### config.mk
export PLATFORM = asap7
export DESIGN_NAME = hqm_system_mem_rf_pg_ctl
export DESIGN_NICKNAME = d
export VERILOG_FILES = /design/src/rtl/hqm_mem_pg_pkg.sv /design/src/rtl/hqm_mem_pg_fsm.sv /design/src/rtl/hqm_system_mem_rf_pg_ctl.sv
export SDC_FILE = /design/constraint.sdc
export NUM_CORES = 1
export LEC_CHECK = 0
export BUFFER_PORTS_ARGS = -buffer_cell BUFx2_ASAP7_75t_R
export CAP_MARGIN = 20
export CORE_ASPECT_RATIO = 0.9
export CORE_MARGIN = 1.2
export CORE_UTILIZATION = 35
export CORNER = BC
export DETAILED_ROUTE_END_ITERATION = 8
export GPL_TIMING_DRIVEN = 0
export HOLD_SLACK_MARGIN = 6.0
export RECOVER_POWER = 25
export SETUP_SLACK_MARGIN = 5.0
export SYNTH_ARGS = -nofsm -noshare
export SYNTH_HDL_FRONTEND = slang
export SYNTH_SLANG_ARGS = --single-unit
### constraint.sdc
# times in ps, capacitances in fF
create_clock -name clk -period 500 [get_ports clk]
set_input_delay 50 -clock clk [delete_from_list [all_inputs] [get_ports clk]]
set_output_delay 50 -clock clk [all_outputs]
set_load 0.5 [all_outputs]
### src/rtl/hqm_mem_pg_pkg.sv
// Shared types and helpers for the power-gated register-file controller.
package hqm_mem_pg_pkg;

  typedef enum logic [2:0] {
    PG_OFF,
    PG_UP,
    PG_ON,
    PG_DRAIN,
    PG_DOWN
  } pg_state_e;

  // Widest word the parity helper covers; callers zero-extend, which leaves parity unchanged.
  localparam int unsigned PAR_MAX_W = 256;

  function automatic logic even_par(input logic [PAR_MAX_W-1:0] d);
    return ^d;
  endfunction

endpackage

### src/rtl/hqm_mem_pg_fsm.sv
// Power-gating sequencer: OFF -> UP -> ON -> DRAIN -> DOWN with a shared settle/drain counter.
module hqm_mem_pg_fsm
  import hqm_mem_pg_pkg::*;
#(
  parameter int unsigned RD_PIPE    = 0,
  parameter int unsigned PWR_UP_CYC = 4
) (
  input  logic clk,
  input  logic rst,
  input  logic pwr_req,
  input  logic pwr_enable_b_in,
  output logic pwr_ack,
  output logic pgcb_isol_en,
  output logic pwr_enable_b,
  output logic clr_vld
);

  localparam int unsigned UP_LAST = PWR_UP_CYC - 1;
  localparam int unsigned CNT_SAT = (UP_LAST > RD_PIPE) ? UP_LAST : RD_PIPE;
  localparam int unsigned CW      = (CNT_SAT < 2) ? 1 : $clog2(CNT_SAT + 1);

  pg_state_e     state, state_nxt;
  logic [CW-1:0] cnt, cnt_nxt;
  logic          pwr_req_q;

  // pwr_req comes from another agent, so it is registered once before the FSM acts on it.
  always_ff @(posedge clk) begin
    if (rst) begin
      state     <= PG_OFF;
      cnt       <= '0;
      pwr_req_q <= 1'b0;
    end else begin
      state     <= state_nxt;
      cnt       <= cnt_nxt;
      pwr_req_q <= pwr_req;
    end
  end

  always_comb begin
    state_nxt    = state;
    cnt_nxt      = (cnt == CW'(CNT_SAT)) ? cnt : cnt + 1'b1;
    pwr_ack      = 1'b0;
    pgcb_isol_en = 1'b1;
    pwr_enable_b = 1'b1;
    unique case (state)
      PG_OFF: begin
        cnt_nxt = '0;
        if (pwr_req_q) state_nxt = PG_UP;
      end
      PG_UP: begin
        pwr_enable_b = 1'b0;
        if (!pwr_req_q) state_nxt = PG_DOWN;
        else if (cnt >= CW'(UP_LAST) && !pwr_enable_b_in) state_nxt = PG_ON;
      end
      PG_ON: begin
        pwr_enable_b = 1'b0;
        pgcb_isol_en = 1'b0;
        pwr_ack      = 1'b1;
        cnt_nxt      = '0;
        if (!pwr_req_q) state_nxt = PG_DRAIN;
      end
      PG_DRAIN: begin
        pwr_enable_b = 1'b0;
        pgcb_isol_en = 1'b0;
        if (cnt >= CW'(RD_PIPE)) state_nxt = PG_DOWN;
      end
      PG_DOWN: begin
        if (pwr_enable_b_in) state_nxt = PG_OFF;
      end
      default: state_nxt = PG_OFF;
    endcase
    clr_vld = (state_nxt == PG_DOWN) && (state != PG_DOWN);
  end

endmodule

### src/rtl/hqm_system_mem_rf_pg_ctl.sv
// Power-gated register file with per-word parity and valid bits, gated by the power sequencer.
module hqm_system_mem_rf_pg_ctl
  import hqm_mem_pg_pkg::*;
#(
  parameter int unsigned DEPTH      = 4,
  parameter int unsigned WIDTH      = 21,
  parameter int unsigned RD_PIPE    = 0,
  parameter int unsigned PWR_UP_CYC = 4,
  localparam int unsigned AW        = (DEPTH > 2) ? $clog2(DEPTH) : 1
) (
  input  logic             clk,
  input  logic             rst,
  input  logic             we,
  input  logic [AW-1:0]    waddr,
  input  logic [WIDTH-1:0] wdata,
  input  logic             re,
  input  logic [AW-1:0]    raddr,
  output logic [WIDTH-1:0] rdata,
  output logic             rvalid,
  output logic             rpar_err,
  output logic             rinv,
  output logic             access_err,
  input  logic             pwr_req,
  output logic             pwr_ack,
  output logic             pgcb_isol_en,
  output logic             pwr_enable_b,
  input  logic             pwr_enable_b_in
);

  localparam logic [AW:0] DEPTH_W = (AW+1)'(DEPTH);

  logic [WIDTH-1:0] mem [DEPTH];
  logic [DEPTH-1:0] par_q;
  logic [DEPTH-1:0] vld_q;
  logic             clr_vld;
  logic             w_in, r_in, wr_ok, rd_ok;
  logic [WIDTH-1:0] rd_data_c;
  logic             rd_perr_c, rd_inv_c;
  logic             s1_vld, s1_perr, s1_inv;
  logic [WIDTH-1:0] s1_data;

  hqm_mem_pg_fsm #(
    .RD_PIPE    (RD_PIPE),
    .PWR_UP_CYC (PWR_UP_CYC)
  ) u_fsm (
    .clk             (clk),
    .rst             (rst),
    .pwr_req         (pwr_req),
    .pwr_enable_b_in (pwr_enable_b_in),
    .pwr_ack         (pwr_ack),
    .pgcb_isol_en    (pgcb_isol_en),
    .pwr_enable_b    (pwr_enable_b),
    .clr_vld         (clr_vld)
  );

  assign w_in  = {1'b0, waddr} < DEPTH_W;
  assign r_in  = {1'b0, raddr} < DEPTH_W;
  assign wr_ok = pwr_ack && we && w_in;
  assign rd_ok = pwr_ack && re;

  always_ff @(posedge clk) begin
    if (wr_ok) mem[waddr] <= wdata;
  end

  // Out-of-range and never-written words both read back as an invalid, zero word.
  always_comb begin
    rd_data_c = '0;
    rd_perr_c = 1'b0;
    rd_inv_c  = 1'b1;
    if (r_in && vld_q[raddr]) begin
      rd_data_c = mem[raddr];
      rd_perr_c = even_par(PAR_MAX_W'(mem[raddr])) ^ par_q[raddr];
      rd_inv_c  = 1'b0;
    end
  end

  always_ff @(posedge clk) begin
    if (rst) begin
      vld_q      <= '0;
      par_q      <= '0;
      access_err <= 1'b0;
      s1_vld     <= 1'b0;
      s1_data    <= '0;
      s1_perr    <= 1'b0;
      s1_inv     <= 1'b0;
    end else begin
      if (clr_vld) begin
        vld_q <= '0;
      end else if (wr_ok) begin
        vld_q[waddr] <= 1'b1;
        par_q[waddr] <= even_par(PAR_MAX_W'(wdata));
      end
      access_err <= ((we || re) && !pwr_ack) ||
                    (pwr_ack && we && !w_in) || (pwr_ack && re && !r_in);
      s1_vld <= rd_ok;
      if (rd_ok) begin
        s1_data <= rd_data_c;
        s1_perr <= rd_perr_c;
        s1_inv  <= rd_inv_c;
      end
    end
  end

  if (RD_PIPE == 0) begin : g_no_pipe
    assign rvalid   = s1_vld;
    assign rdata    = s1_data;
    assign rpar_err = s1_perr;
    assign rinv     = s1_inv;
  end else begin : g_pipe
    always_ff @(posedge clk) begin
      if (rst) begin
        rvalid   <= 1'b0;
        rdata    <= '0;
        rpar_err <= 1'b0;
        rinv     <= 1'b0;
      end else begin
        rvalid <= s1_vld;
        if (s1_vld) begin
          rdata    <= s1_data;
          rpar_err <= s1_perr;
          rinv     <= s1_inv;
        end
      end
    end
  end

endmodule
### asap7_excerpts/config.mk
# From asap7/config.mk (excerpt)
# A value set with ?= is a default, which the design's own settings replace.
export DONT_USE_CELLS          = *x1p*_ASAP7* *xp*_ASAP7*
export DONT_USE_CELLS          += SDF* ICG*
export IO_PLACER_H             ?= M4
export IO_PLACER_V             ?= M5
export MIN_ROUTING_LAYER       ?= M2
export MIN_CLK_ROUTING_LAYER   ?= M4
export MAX_ROUTING_LAYER       ?= M7
### asap7_excerpts/tech.lef
# From asap7/lef/asap7_tech_1x_201209.lef (excerpt)
LAYER M2
  TYPE ROUTING ;
  DIRECTION HORIZONTAL ;
  WIDTH 0.018 ;
  PITCH 0.045 0.036 ;
END M2
LAYER M3
  TYPE ROUTING ;
  DIRECTION VERTICAL ;
  PITCH 0.036 ;
  WIDTH 0.018 ;
END M3
LAYER M4
  TYPE ROUTING ;
  DIRECTION HORIZONTAL ;
  PITCH 0.048 ;
  WIDTH 0.024 ;
END M4
LAYER M5
  TYPE ROUTING ;
  DIRECTION VERTICAL ;
  PITCH 0.048 ;
  WIDTH 0.024 ;
END M5
LAYER M6
  TYPE ROUTING ;
  DIRECTION HORIZONTAL ;
  PITCH 0.064 ;
  WIDTH 0.032 ;
END M6
LAYER M7
  TYPE ROUTING ;
  DIRECTION VERTICAL ;
  PITCH 0.064 ;
  WIDTH 0.032 ;
  TYPE ROUTING ;
  DIRECTION VERTICAL ;
END M7
# From asap7/lef/asap7sc7p5t_28_R_1x_220121a.lef (excerpt)
SITE asap7sc7p5t
  CLASS CORE ;
  SIZE 0.054 BY 0.270 ;
END asap7sc7p5t
### asap7_excerpts/setRC.tcl
# From asap7/setRC.tcl (excerpt)
# kohm/um and fF/um, for estimates until the routed wires are extracted.
set_layer_rc -layer M2 -resistance 4.62311E-02 -capacitance 1.84542E-01
set_layer_rc -layer M3 -resistance 3.63251E-02 -capacitance 1.53955E-01
set_layer_rc -layer M4 -resistance 2.03083E-02 -capacitance 1.89434E-01
set_layer_rc -layer M5 -resistance 1.93005E-02 -capacitance 1.71593E-01
set_layer_rc -layer M6 -resistance 1.18619E-02 -capacitance 1.76146E-01
set_layer_rc -layer M7 -resistance 1.25311E-02 -capacitance 1.47030E-01
set_wire_rc -signal -resistance 3.23151E-02 -capacitance 1.73323E-01
set_wire_rc -clock -resistance 5.13971E-02 -capacitance 1.44549E-01
### asap7_excerpts/cells.lib
/* Parts of the Liberty data used for synthesis and timing (excerpt, values as in the source). It
   holds, for a selection of cell families, the type with the most total area after synthesis of run
   1. It also covers part of the worst setup path after layout of run 1. Some of that path's arcs
   have their delay table, with only the index points near the path's slews and loads. Of an arc's
   conditions, only those that set its delay on the path are kept. All files have the units and
   conditions of the first. Other cells, attributes and tables are omitted. */
/* asap7/lib/NLDM/asap7sc7p5t_AO_RVT_FF_nldm_211120.lib.gz */
library (asap7sc7p5t_AO_RVT_FF_nldm_211120) {
  delay_model : table_lookup;
  capacitive_load_unit (1,ff);
  leakage_power_unit : "1pW";
  time_unit : "1ps";
  voltage_unit : "1V";
  nom_temperature : 0;
  nom_voltage : 0.77;
  operating_conditions (PVT_0P77V_0C) {
    process : 1;
    temperature : 0;
    voltage : 0.77;
  }
  cell (AO211x2_ASAP7_75t_R) {
    area : 0.23328;
    leakage_power () {
      value : 124.736;
    }
    pin (Y) {
      direction : output;
      function : "(A1 * A2) + (B) + (C)";
    }
    pin (A1) {
      direction : input;
      capacitance : 0.99904;
      rise_capacitance : 0.983469;
      fall_capacitance : 0.99904;
    }
    pin (A2) {
      direction : input;
      capacitance : 0.946684;
      rise_capacitance : 0.937693;
      fall_capacitance : 0.946684;
    }
    pin (B) {
      direction : input;
      capacitance : 0.903784;
      rise_capacitance : 0.888468;
      fall_capacitance : 0.903784;
    }
    pin (C) {
      direction : input;
      capacitance : 0.944065;
      rise_capacitance : 0.944065;
      fall_capacitance : 0.942056;
    }
  }
}
/* asap7/lib/NLDM/asap7sc7p5t_INVBUF_RVT_FF_nldm_220122.lib.gz */
library (asap7sc7p5t_INVBUF_RVT_FF_nldm_211120) {
  lu_table_template (delay_template_7x7_x1) {
    variable_1 : input_net_transition;
    variable_2 : total_output_net_capacitance;
  }
  cell (BUFx2_ASAP7_75t_R) {
    area : 0.0729;
    pin (Y) {
      direction : output;
      function : "A";
      timing () {
        related_pin : "A";
        timing_sense : positive_unate;
        timing_type : combinational;
        cell_fall (delay_template_7x7_x1) {
          index_1 ("5, 10, 20, 40");
          index_2 ("2.88, 5.76, 11.52, 23.04");
          values ( \
            "15.6055, 19.421, 26.363, 39.8217", \
            "17.2451, 21.0313, 27.9712, 41.4448", \
            "20.3794, 24.1683, 31.066, 44.5322", \
            "25.2633, 29.1814, 36.1697, 49.6531" \
          );
        }
      }
    }
    pin (A) {
      direction : input;
      capacitance : 0.577042;
      rise_capacitance : 0.577042;
      fall_capacitance : 0.576706;
    }
  }
  cell (INVx1_ASAP7_75t_R) {
    area : 0.04374;
    pin (Y) {
      direction : output;
      function : "!A";
      timing () {
        related_pin : "A";
        timing_sense : negative_unate;
        timing_type : combinational;
        cell_rise (delay_template_7x7_x1) {
          index_1 ("10, 20, 40");
          index_2 ("2.88, 5.76");
          values ( \
            "12.5882, 20.1878", \
            "16.0743, 23.6779", \
            "21.4407, 30.6086" \
          );
        }
      }
    }
    pin (A) {
      direction : input;
      capacitance : 0.683716;
      rise_capacitance : 0.683678;
      fall_capacitance : 0.683716;
    }
  }
}
/* asap7/lib/NLDM/asap7sc7p5t_OA_RVT_FF_nldm_211120.lib.gz */
library (asap7sc7p5t_OA_RVT_FF_nldm_211120) {
  lu_table_template (delay_template_7x7_x1) {
    variable_1 : input_net_transition;
    variable_2 : total_output_net_capacitance;
  }
  cell (OA21x2_ASAP7_75t_R) {
    area : 0.10206;
    pin (Y) {
      direction : output;
      function : "(A1 * B) + (A2 * B)";
      timing () {
        related_pin : "B";
        timing_sense : positive_unate;
        timing_type : combinational;
        when : "(A1 * !A2)";
        cell_rise (delay_template_7x7_x1) {
          index_1 ("10, 20");
          index_2 ("1.44, 2.88");
          values ( \
            "17.1387, 19.688", \
            "18.9316, 21.4773" \
          );
        }
      }
    }
    pin (A1) {
      direction : input;
      capacitance : 0.618357;
      rise_capacitance : 0.61012;
      fall_capacitance : 0.618357;
    }
    pin (A2) {
      direction : input;
      capacitance : 0.64849;
      rise_capacitance : 0.64849;
      fall_capacitance : 0.648421;
    }
    pin (B) {
      direction : input;
      capacitance : 0.636321;
      rise_capacitance : 0.636321;
      fall_capacitance : 0.629252;
    }
  }
}
/* asap7/lib/NLDM/asap7sc7p5t_SIMPLE_RVT_FF_nldm_211120.lib.gz */
library (asap7sc7p5t_SIMPLE_RVT_FF_nldm_250407) {
  lu_table_template (delay_template_7x7) {
    variable_1 : input_net_transition;
    variable_2 : total_output_net_capacitance;
  }
  cell (AND3x1_ASAP7_75t_R) {
    area : 0.08748;
    pin (Y) {
      direction : output;
      function : "(A * B * C)";
      timing () {
        related_pin : "B";
        timing_sense : positive_unate;
        timing_type : combinational;
        cell_rise (delay_template_7x7) {
          index_1 ("20, 40");
          index_2 ("0.72, 1.44, 2.88");
          values ( \
            "19.5793, 22.1907, 26.653", \
            "22.2795, 24.9614, 29.5257" \
          );
        }
      }
    }
    pin (A) {
      direction : input;
      capacitance : 0.653322;
      rise_capacitance : 0.652422;
      fall_capacitance : 0.653322;
    }
    pin (B) {
      direction : input;
      capacitance : 0.612447;
      rise_capacitance : 0.612447;
      fall_capacitance : 0.601276;
    }
    pin (C) {
      direction : input;
      capacitance : 0.645417;
      rise_capacitance : 0.645417;
      fall_capacitance : 0.633478;
    }
  }
  cell (NAND2x1_ASAP7_75t_R) {
    area : 0.08748;
    pin (Y) {
      direction : output;
      function : "(!A) + (!B)";
      timing () {
        related_pin : "B";
        timing_sense : negative_unate;
        timing_type : combinational;
        cell_fall (delay_template_7x7) {
          index_1 ("20, 40, 80");
          index_2 ("0.72, 1.44, 2.88, 5.76");
          values ( \
            "7.52647, 9.95867, 13.8238, 19.9753", \
            "9.01385, 12.2779, 17.3905, 25.3686", \
            "10.4924, 14.7092, 21.5665, 32.2384" \
          );
        }
      }
    }
    pin (A) {
      direction : input;
      capacitance : 1.07898;
      rise_capacitance : 1.07898;
      fall_capacitance : 1.04531;
    }
    pin (B) {
      direction : input;
      capacitance : 1.08055;
      rise_capacitance : 1.07894;
      fall_capacitance : 1.08055;
    }
  }
  cell (NOR2x1_ASAP7_75t_R) {
    area : 0.08748;
    cell_leakage_power : 45.8729;
    leakage_power () {
      value : 45.8729;
    }
    pin (Y) {
      direction : output;
      function : "(!A * !B)";
    }
    pin (A) {
      direction : input;
      capacitance : 1.08944;
      rise_capacitance : 1.05275;
      fall_capacitance : 1.08944;
    }
    pin (B) {
      direction : input;
      capacitance : 1.10419;
      rise_capacitance : 1.10419;
      fall_capacitance : 1.10223;
    }
  }
}
/* asap7/lib/NLDM/asap7sc7p5t_SEQ_RVT_FF_nldm_220123.lib */
library (asap7sc7p5t_SEQ_RVT_FF_nldm_220123) {
  lu_table_template (delay_template_7x7) {
    variable_1 : input_net_transition;
    variable_2 : total_output_net_capacitance;
  }
  cell (DFFHQNx1_ASAP7_75t_R) {
    area : 0.2916;
    leakage_power () {
      value : 150.698;
    }
    pin (QN) {
      direction : output;
      function : "IQN";
      timing () {
        related_pin : "CLK";
        timing_sense : non_unate;
        timing_type : rising_edge;
        cell_fall (delay_template_7x7) {
          index_1 ("5, 10, 20");
          index_2 ("0.72, 1.44, 2.88");
          values ( \
            "32.221, 35.789, 41.5655", \
            "33.746, 37.3171, 43.095", \
            "36.461, 40.0331, 45.8049" \
          );
        }
      }
    }
    pin (CLK) {
      direction : input;
      capacitance : 0.52201;
      rise_capacitance : 0.517449;
      fall_capacitance : 0.52201;
    }
    pin (D) {
      direction : input;
      capacitance : 0.62135;
      rise_capacitance : 0.62135;
      fall_capacitance : 0.619256;
    }
    ff (IQN,IQNN) {
      clocked_on : "CLK";
      next_state : "!D";
    }
  }
}
Cells and area after synthesis of run 1, for the excerpt's cell types
Cells by type: DFFHQNx1 (count 123, total area 35.867 µm²); AO211x2 (count 49, total area 11.431 µm²); NOR2x1 (count 94, total area 8.223 µm²); OA21x2 (count 44, total area 4.491 µm²); NAND2x1 (count 40, total area 3.499 µm²); BUFx2 (count 42, total area 3.062 µm²); INVx1 (count 50, total area 2.187 µm²); AND3x1 (count 6, total area 0.525 µm²); other types (19) (count 266, total area 29.510 µm²); total (count 714, total area 98.794 µm²).

Slew, load and delay along the final worst setup path of run 1
Loads are pin plus wire capacitance. Wire resistance can move a delay away from a plain table lookup.

Path kind: register to register. Clock arrival at the launching flip-flop: 61.3 ps.

Arcs: DFFHQNx1 (timing arc CLK->QN, edges rise->fall, wire delay to the input 0.0 ps, slew at the input 10.7 ps, load capacitance 2.66 fF, arc delay 42.3 ps, output arrival 103.7 ps); INVx1 (timing arc A->Y, edges fall->rise, wire delay to the input 0.1 ps, slew at the input 24.0 ps, load capacitance 5.18 fF, arc delay 23.2 ps, output arrival 127.0 ps); AND3x1 (timing arc B->Y, edges rise->rise, wire delay to the input 0.3 ps, slew at the input 36.0 ps, load capacitance 0.59 fF, arc delay 21.3 ps, output arrival 148.5 ps); BUFx2 (timing arc A->Y, edges rise->rise, wire delay to the input 0.0 ps, slew at the input 8.7 ps, load capacitance 8.55 fF, arc delay 23.2 ps, output arrival 171.7 ps); NAND2x1 (timing arc B->Y, edges rise->fall, wire delay to the input 2.2 ps, slew at the input 30.8 ps, load capacitance 1.53 fF, arc delay 11.5 ps, output arrival 185.4 ps); OR3x1 (timing arc C->Y, edges fall->fall, wire delay to the input 0.1 ps, slew at the input 15.0 ps, load capacitance 0.68 fF, arc delay 21.3 ps, output arrival 206.8 ps); BUFx2 (timing arc A->Y, edges fall->fall, wire delay to the input 0.1 ps, slew at the input 8.2 ps, load capacitance 10.20 fF, arc delay 23.9 ps, output arrival 230.8 ps); BUFx2 (timing arc A->Y, edges fall->fall, wire delay to the input 3.3 ps, slew at the input 32.8 ps, load capacitance 13.88 fF, arc delay 36.1 ps, output arrival 270.3 ps); NAND2x1 (timing arc B->Y, edges fall->rise, wire delay to the input 1.6 ps, slew at the input 40.5 ps, load capacitance 0.97 fF, arc delay 14.6 ps, output arrival 286.5 ps); OA21x2 (timing arc B->Y, edges rise->rise, wire delay to the input 0.1 ps, slew at the input 16.2 ps, load capacitance 0.67 fF, arc delay 16.9 ps, output arrival 303.5 ps).

Arrival: 303.6 ps. Required time: 553.2 ps. Setup slack: 249.6 ps.

==> out/metrics.yaml, run 1 <==
status:
  outcome: "finished, final reports clean"
sta:
  rsz0062_at_grt: "false"
  hold_violations: 0
  min_period_ps: 250
  finalCritPeriodShare_pct: 50.1
  setup_viol: 0
  max_clock_freq_mhz: 3990
  slew_headroom_pct: 83.8
  fin_skew_ps: 5.39
  worst_slew_pin_slew_ps: 51.9
  setup_tns_ps: 0
  maxSlewViolCount: 0
setup_path:
  cp_num_cells: 9
  r2r_cells: 9
  worst_setup_path_start_kind: "flip-flop"
  path_class: "flip-flop to flip-flop"
  critPathTopFamily: "buffers and inverters"
  cpPeakStageDelay_ps: 42
  critical_path_peak_fanout: 10
  crit_required_ps: 553
  crit_buf_inv: 4
  arrival_ps: 304
  cpMostUsedCell: "BUFx2"
  cp_slowest_cell: "DFFHQNx1"
  worstPathCellList: "INVx1 > AND3x1 > BUFx2 > NAND2x1 > OR3x1 > BUFx2 > BUFx2 > NAND2x1 > OA21x2"
  crit_path_end_kind: "flip-flop"
pwr:
  power-per-cell-area_nw_per_um2: 7970
  ir_worst_vdd_v: 0.00279
  total_power_w: 0.000897
  power.leakage_nw: 69.4
cts:
  clockRootBuffer: "BUFx4"
  cts_tree: "built"
  cts.clk_slew.worst_paths_ps: 11
  cts_made_buffers: 17
  htreeDepth: 4
  cts.sinks: 123
  clk_path_buf_depth: 2
  cts_setup_buffers: 0
  clk_latency_ps: 64
placed_design:
  gp_congestion: 0.569
  port_buffers: 57
  dp_hpwl_um: 1620
global_routing:
  top_usage_layer: "M2"
  grt_pass1_vias: 5976
  grt_pass1_wl_um: 3340
  grt_use_total_pct: 7.29
  gr-usage-m2_pct: 19.3
  m4_usage_pct: 1.85
  grt.m3_usage_pct: 12.9
  grt_max_degree: 17
  overflow: 0
logic_synthesis:
  yosysSeqAreaShare_pct: 36.3
  synth_xor_area_share_pct: 3.41
  avgSynthCellArea_um2: 0.138
  synth_nets: 745
  ys_warn_count: 1
  synth_comb_area_leader: "compound AO/OA/AOI/OAI gates"
  synthAdderAreaFrac_pct: 0
  synth_area_um2: 98.8
  synthFlopType: "DFFHQNx1"
  synth_top_cell_by_area: "DFFHQNx1"
  syn_inst: 714
  yosysUniqueCellTypes: 27
  ys_seq_elements: 123
  yosys-top-cells-area: "DFFHQNx1 (36%), AO211x2 (12%), NOR2x1 (8.3%), AO21x1 (5.9%), AOI211x1 (4.8%)"
  synth_compound_area_share_pct: 33.7
  synth_top_area_share_pct: 36.3
  async_flop_share_pct: 0
  synth_simple_gate_area_share_pct: 20.1
floorplan:
  coreArea_um2: 277
  die_h_um: 18.3
  io_pins: 59
  die_area_um2: 369
  row_count: 58
  initial_utilization_pct: 35.7
  die_x_um: 20.1
detailed_routing:
  firstDrtPassIters: 3
  antenna_violating_nets_post_route: 0
  wirelength_um: 2220
  drt-initial-drc-count: 126
  drc: 0
  via_per_inst: 7.11
  wl_per_cell_um: 2.38
  vias: 6631
final_layout:
  most-common-layout-cells: "DFFHQNx1 (123), BUFx2 (117), NOR2x1 (94)"
  diodes: 0
  area_growth_pct: 13.9
  drive_above_1_share_pct: 43.8
  fin_util_pct: 40.7
  final_common_cell: "DFFHQNx1"
  fin_nets: 837
run:
  maxCapViolCount: 0
worst_hold_path:
  min_path_type: "input port to flip-flop"
  min_path_cells: 2
-- stage by stage --
stage	cells	setup WS (ps)	cell area [µm²]	hold WS (ps)
CTS	930	249	112	6.80
finish	933	250	112	7.99
detailed placement	887	206	106	36.6
global route	933	244	112	6.05
global placement	887	207	106	36.3
floorplan	714	241	98.8	35.3
-- routing by layer --
metal  vias to the layer above  wire length, µm
M1                        2652                -
M2                        3678             1080
M3                         268              972
M4                          33              135
M5                           0               40
M6                           0                0
M7                           -                0
-- report_power, final --
| group | internal [W] | leakage [nW] | switching, W |
|---|---|---|---|
| Sequential | 0.000372 | 16.8 | 0.000000638 |
| Combinational | 0.0000548 | 48.1 | 0.0000555 |
| Clock | 0.000258 | 4.56 | 0.000157 |
-- cell usage after synthesis, types with 19 or more instances --
library cell / count
NOR2x1: 94
AND2x2: 53
NAND2x1: 40
DFFHQNx1: 123
OR3x1: 26
XNOR2x2: 19
OA21x2: 44
OA211x2: 37
BUFx2: 42
AOI211x1: 27
AO211x2: 49
INVx1: 50
AO21x1: 67
-- worst paths after layout --
path / end / slack [ps] / startpoint
hold / removal: mem[1][12] / 8 / wdata[12]
hold reg to reg: vld_q[0] / 37 / vld_q[0]
setup reg to reg: mem[0][12] / 250 / u_fsm.state[1]
setup / recovery: mem[0][12] / 250 / u_fsm.state[1]
-- what timing repair did --
action	in CTS	in global routing
setup endpoints to repair	0	0
gates resized for setup	0	0
hold endpoints to repair	37	8
hold buffers	13	3
-- logic make-up after synthesis --
logic type | Yosys count
buf+inv | 101
compound gates | 243
xor+xnor | 21
simple gates | 226
flops | 123
-- worst register-to-register path: stages, from the launching register on --
cell	delay (ps)
DFFHQNx1	42
INVx1	23
AND3x1	22
BUFx2	23
NAND2x1	14
OR3x1	21
BUFx2	24
BUFx2	39
NAND2x1	16
OA21x2	17
-- flip-flops by register name (all words and copies together) (netlist names) --
| signal | flops |
|---|---|
| vld_q | 4 |
| mem | 84 |
| rinv | 1 |
| u_fsm.cnt | 2 |
| rpar_err | 1 |
| u_fsm.pwr_req_q | 1 |
| rdata | 21 |
| par_q | 4 |
| rvalid | 1 |
| u_fsm.state | 3 |
| access_err | 1 |
-- layout make-up --
class	instances	area [µm²]
Tap cell	116	3.38
Sequential cell	123	35.9
Clock inverter	4	0.321
Inverter	51	2.25
Clock buffer	26	4.68
Buffer	50	4.14
Fill cell	1435	164
Multi-Input combinational cell	490	56.5
Timing Repair Buffer	73	5.32
Note: power is estimated with default switching activity, not from simulation.
==> run 2, diff against run 1 <==
- ABC_AREA: default -> 1
- clock period: 500 -> 210 ps (I/O delays scaled with it)
==> run 2 against run 1 <==
The run now ends with setup timing unresolved; first-iteration DRC count fell by 7.9%; highest routed layer unchanged; core utilization rose by 5.0 points; critical endpoint is now rpar_err; register-to-register slack got worse by 250 ps; critical path type unchanged.
==> out/metrics.yaml, run 2 <==
worst_hold_path:
  min_path_type: "input port to flip-flop"
  min_path_cells: 6
  holdPathEnd: "rdata[14]"
  hold_path_startpoint: "raddr[1]"
logic_synthesis:
  yosysUniqueCellTypes: 30
  yosysSeqAreaShare_pct: 41.2
  synthFlopType: "DFFHQNx1"
  synth_nets: 695
  ys_warn_count: 1
  syn_inst: 664
  synth_comb_area_leader: "compound AO/OA/AOI/OAI gates"
  async_flop_share_pct: 0
  synth_area_um2: 87.1
  synth_common_cells: "NOR2x1 (157), AO21x1 (144), DFFHQNx1 (123), INVx1 (49), AND2x2 (29)"
  synth_top_cell_by_area: "DFFHQNx1"
  synth_simple_gate_area_share_pct: 21.0
  yosys-top-cells-area: "DFFHQNx1 (41%), NOR2x1 (16%), AO21x1 (14%), XOR2x2 (5.0%), OAI21x1 (3.2%)"
  synth_compound_area_share_pct: 22.1
  ys_seq_elements: 123
  synth_xor_area_share_pct: 7.51
  synth_most_common_cell: "NOR2x1"
  synthAdderAreaFrac_pct: 0
  synth_top_area_share_pct: 41.2
  avgSynthCellArea_um2: 0.131
floorplan:
  die_h_um: 17.4
  row_count: 54
  coreArea_um2: 242
  io_pins: 59
  die_area_um2: 331
  initial_utilization_pct: 36.0
  die_x_um: 19.0
sta:
  max_clock_freq_mhz: 4670
  layout_setup_ws_ps: -4.20
  min_period_ps: 214
  finalCritPeriodShare_pct: 102
  maxSlewViolCount: 0
  setup_viol: 1
  fin_skew_ps: 8.88
  hold_violations: 0
  worst_slew_pin_slew_ps: 53.0
  rsz0062_at_grt: "true"
  slew_headroom_pct: 83.4
placed_design:
  gp_congestion: 0.547
  port_buffers: 57
  dp_hpwl_um: 1350
  pre_cts_slack_ps: -43.6
  placed_cells: 829
detailed_routing:
  via_per_inst: 6.35
  drt-initial-drc-count: 116
  drc: 0
  vias: 6171
  antenna_violating_nets_post_route: 0
  wirelength_um: 1950
  firstDrtPassIters: 3
  wl_per_cell_um: 2.01
cts:
  htreeDepth: 4
  clk_path_buf_depth: 2
  clk_latency_ps: 67
  clockRootBuffer: "BUFx4"
  cts.sinks: 123
  cts_made_buffers: 17
  cts_tree: "built"
  cts.clk_slew.worst_paths_ps: 11
pwr:
  power-per-cell-area_nw_per_um2: 22200
  power.leakage_nw: 75.1
  ir_worst_vdd_v: 0.0118
setup_path:
  critical_path_peak_fanout: 2
  arrival_ps: 266
  r2r_cells: 11
  crit_path_end_kind: "flip-flop"
  worst_setup_path_start_kind: "flip-flop"
  r2r_start: "mem[1][9]"
  rrSetupSlack_ps: -4
  crit_required_ps: 262
  path_class: "flip-flop to flip-flop"
  rr_endpoint: "rpar_err"
global_routing:
  grt_pass1_vias: 5819
  overflow: 0
  grt_use_total_pct: 7.28
  grt.m3_usage_pct: 14.1
  m4_usage_pct: 2.28
  gr-usage-m2_pct: 17.3
  grt_max_degree: 17
  top_usage_layer: "M2"
  grt_pass1_wl_um: 3020
final_layout:
  area_growth_pct: 26.7
  seq_area_um2: 35.9
  final_cell_count_no_fill: 972
  largest-register: "mem"
  nFillCells: 1216
  largest_register_ffs: 84
  multiInputGateArea_um2: 44.2
  drive_above_1_share_pct: 37.0
  most-common-layout-cells: "NOR2x1 (156), AO21x1 (144), BUFx2 (144)"
  diodes: 0
  final_common_cell: "NOR2x1"
  fin_nets: 883
  reg_top3: "mem: 84 flops, rdata: 21 flops"
status:
  outcome: "finished, violations left"
  violations: "setup timing"
run:
  maxCapViolCount: 0
## run 2: changes by cell type after synthesis, moves of 24 or more
cell / before / now
XOR2x2: 2 / 27
NOR2x1: 94 / 157
BUFx2: 42 / 14
NAND2x1: 40 / 15
OR3x1: 26 / 0
AO21x1: 67 / 144
OA21x2: 44 / 5
AOI211x1: 27 / 1
AND2x2: 53 / 29
OA211x2: 37 / 4
AO211x2: 49 / 0
## run 2: area by class of cell
cell class	instances	share of cell area [%]
buffer	41	4.70
clock buffer	27	5.65
clock inverter	4	0.291
inverter	53	2.35
multi-input combinational	447	40.0
sequential	123	32.5
tap	108	2.85
timing repair buffer	169	11.6
## run 2: cell families after synthesis
group	Yosys count
compound gates	199
simple gates	208
xor+xnor	40
flops	123
buf+inv	94
## run 2: timing repair
action / 4_1_cts / 5_1_grt
setup buffers: 23 / 10
gates cloned: 0 / 0
hold buffers: 79 / 0
gates resized for setup: 11 / 12
hold endpoints to repair: 93 / 0
endpoints found under the setup margin: 114 / 84
pin swaps: 14 / 22
## run 2: worst max-delay path by stage
stage / cells past startpoint / end / startpoint
after floorplan: 14 / rpar_err / raddr[1]
after CTS: 11 / rpar_err / mem[2][9]
final: 11 / rpar_err / mem[1][9]
after global placement: 12 / rpar_err / raddr[0]
after detailed placement: 12 / rpar_err / raddr[0]
after global routing: 11 / rpar_err / mem[2][19]
## run 2: critical path, cell delays in order (launching register included)
cell and delay (ps):
DFFHQNx1 44, NOR2x2 9, NOR2x1 10, NOR2x1 14
XOR2x2 29, XOR2x1 17, XOR2x1 20, XOR2x1 22
INVx2 7, NAND2x1 9, NAND2x1 8, AOI21x1 9
## run 2: power by group
group	switching [W]	total [W]	internal, W
logic	0.000152	0.000322	0.000171
clock network	0.000387	0.00125	0.000860
registers	0.00000156	0.000886	0.000884
## run 2: metal layers
layer	up-vias	wire length, µm	part of all wire [%]
M1	2496	-	-
M2	3349	850	44
M3	278	905	46
M4	48	143	7.3
M5	0	52	2.7
M6	0	0	0
M7	-	0	0
## run 2: through the flow
stage	total power (W)	cell area (µm²)	hold WS, ps	TNS, ps	utilization, %
floorplan	0.00115	87.2	15.7	-3.50	-
global placement	0.00120	94.5	35.8	-1368	39.1
detailed placement	0.00120	94.5	35.5	-1740	39.1
CTS	0.00246	109	6.70	0	45.2
global route	0.00250	110	7.19	-15.9	45.7
finish	0.00245	110	7.07	-4.20	45.7
==> run 3, diff against run 2 <==
- CORE_UTILIZATION: 35 -> 40
==> run 3 against run 2 <==
The flow now finishes without violations; sequential power hardly changed; core utilization increased by 5.8 points; critical path depth is the same; die area fell by 11%; setup slack better by 6.4 ps; worst hold slack better by 2.3 ps; total power is 11% lower; global-route usage grew 0.95 points.
==> out/metrics.yaml, run 3 (synthesis gave the netlist of run 2 again) <==
cts:
  clk_latency_ps: 62
  cts_tree: "built"
  htreeDepth: 4
  cts.clk_slew.worst_paths_ps: 11
  cts.sinks: 123
  clockRootBuffer: "BUFx4"
  cts_made_buffers: 17
  clk_path_buf_depth: 2
final_layout:
  final_cell_area_um2: 110
  final_common_cell: "NOR2x1"
  largest_register_ffs: 84
  fin_util_pct: 51.4
  fin_nets: 891
  largest-register: "mem"
  area_growth_pct: 26.0
  reg_top3: "mem: 84 flops, rdata: 21 flops"
  most-common-layout-cells: "NOR2x1 (157), BUFx2 (146), AO21x1 (144)"
  diodes: 0
  final_cell_count_no_fill: 974
  drive_above_1_share_pct: 37.6
pwr:
  ir_worst_vdd_v: 0.00648
  power.leakage_nw: 74.8
  power-per-cell-area_nw_per_um2: 19900
global_routing:
  grt_pass1_vias: 5989
  grt_pass1_wl_um: 3020
  overflow: 0
  grt_max_degree: 17
  grt_use_total_pct: 8.23
worst_hold_path:
  holdPathEnd: "u_fsm.state[2]"
  hold_path_startpoint: "pwr_enable_b_in"
  min_path_type: "input port to flip-flop"
  min_path_cells: 5
sta:
  rsz0062_at_grt: "true"
  finalCritPeriodShare_pct: 98.9
  setup_viol: 0
  fin_skew_ps: 3.65
  hold_violations: 0
  max_clock_freq_mhz: 4810
  slew_headroom_pct: 85.3
  worst_slew_pin_slew_ps: 46.9
  min_period_ps: 208
  maxSlewViolCount: 0
  whs_ps: 9.35
  setup_tns_ps: 0
setup_path:
  rr_endpoint: "rpar_err"
  rrSetupSlack_ps: 2
  startpoint: "mem[2][9]"
  r2r_cells: 11
  path_class: "flip-flop to flip-flop"
  crit_required_ps: 263
  crit_path_end_kind: "flip-flop"
  r2r_start: "mem[2][9]"
  critical_path_peak_fanout: 2
  worst_setup_path_start_kind: "flip-flop"
  arrival_ps: 260
floorplan:
  die_area_um2: 295
  coreArea_um2: 213
  die_x_um: 18.0
  io_pins: 59
  die_h_um: 16.4
  initial_utilization_pct: 40.8
  row_count: 51
run:
  maxCapViolCount: 0
placed_design:
  placed_area_um2: 94.4
  dp_hpwl_um: 1350
  placed_cells: 823
  gp_congestion: 0.526
  port_buffers: 57
detailed_routing:
  antenna_violating_nets_post_route: 0
  wl_per_cell_um: 2.01
  via_per_inst: 6.33
  drt-initial-drc-count: 107
  vias: 6170
  firstDrtPassIters: 3
  drc: 0
  wirelength_um: 1960
status:
  outcome: "finished, final reports clean"
[run 3: changes by cell type in the layout (fill, tap and decap cells not counted), sizes merged]
cell / delta
BUF: +8
[run 3: where the power goes]
| part | switching [W] | internal (W) |
|---|---|---|
| Combinational | 0.000152 | 0.000172 |
| Clock | 0.000365 | 0.000614 |
| Sequential | 0.00000159 | 0.000885 |
| Total | 0.000519 | 0.00167 |
[run 3: what timing repair did]
item	4_1_cts	5_1_grt
gates resized for setup	22	11
setup buffers	35	6
endpoints found under the hold margin	93	5
setup endpoints to repair	114	86
cloned	0	0
pin swaps	19	12
hold buffers	76	3
[run 3: routing by layer]
layer	wire length [µm]	vias up	global-route usage [%]
M1	-	2514	-
M2	822	3325	18.9
M3	963	287	16.9
M4	134	44	2.30
M5	36	0	1.77
M6	0	0	0
M7	0	-	0
[run 3: critical path, stage by stage, from the launching register on]
cell and delay, ps:
DFFHQNx1 40, OAI21x1 13, NOR2x1 11, NOR2x1 14
XOR2x2 28, XOR2x1 17, XOR2x1 19, XOR2x1 21
INVx2 7, NAND2x1 9, NAND2x1 8, AOI21x1 9
[run 3: final cells by class]
type | count | area [µm²]
fill | 1116 | 104
multi-input combinational | 447 | 44.2
sequential | 123 | 35.9
timing repair buffer | 177 | 13.5
buffer | 41 | 5.60
clock buffer | 27 | 4.77
tap | 102 | 2.97
inverter | 53 | 2.61
clock inverter | 4 | 0.292
[run 3: through the flow]
stage | power (W) | setup WS (ps)
2_1_floorplan | 0.00115 | -3.50
3_3_place_gp | 0.00120 | -42.5
3_5_place_dp | 0.00120 | -42.5
4_1_cts | 0.00219 | 2.56
5_1_grt | 0.00224 | -5.06
6_report | 0.00219 | 2.22
[run 3: worst max-delay path by stage]
stage / endpoint / slack [ps] / cells after the start
after floorplan: rpar_err / -4 / 14
after global placement: rpar_err / -43 / 12
after detailed placement: rpar_err / -43 / 12
after CTS: rpar_err / 3 / 11
after global routing: rpar_err / -5 / 11
final: rpar_err / 2 / 11
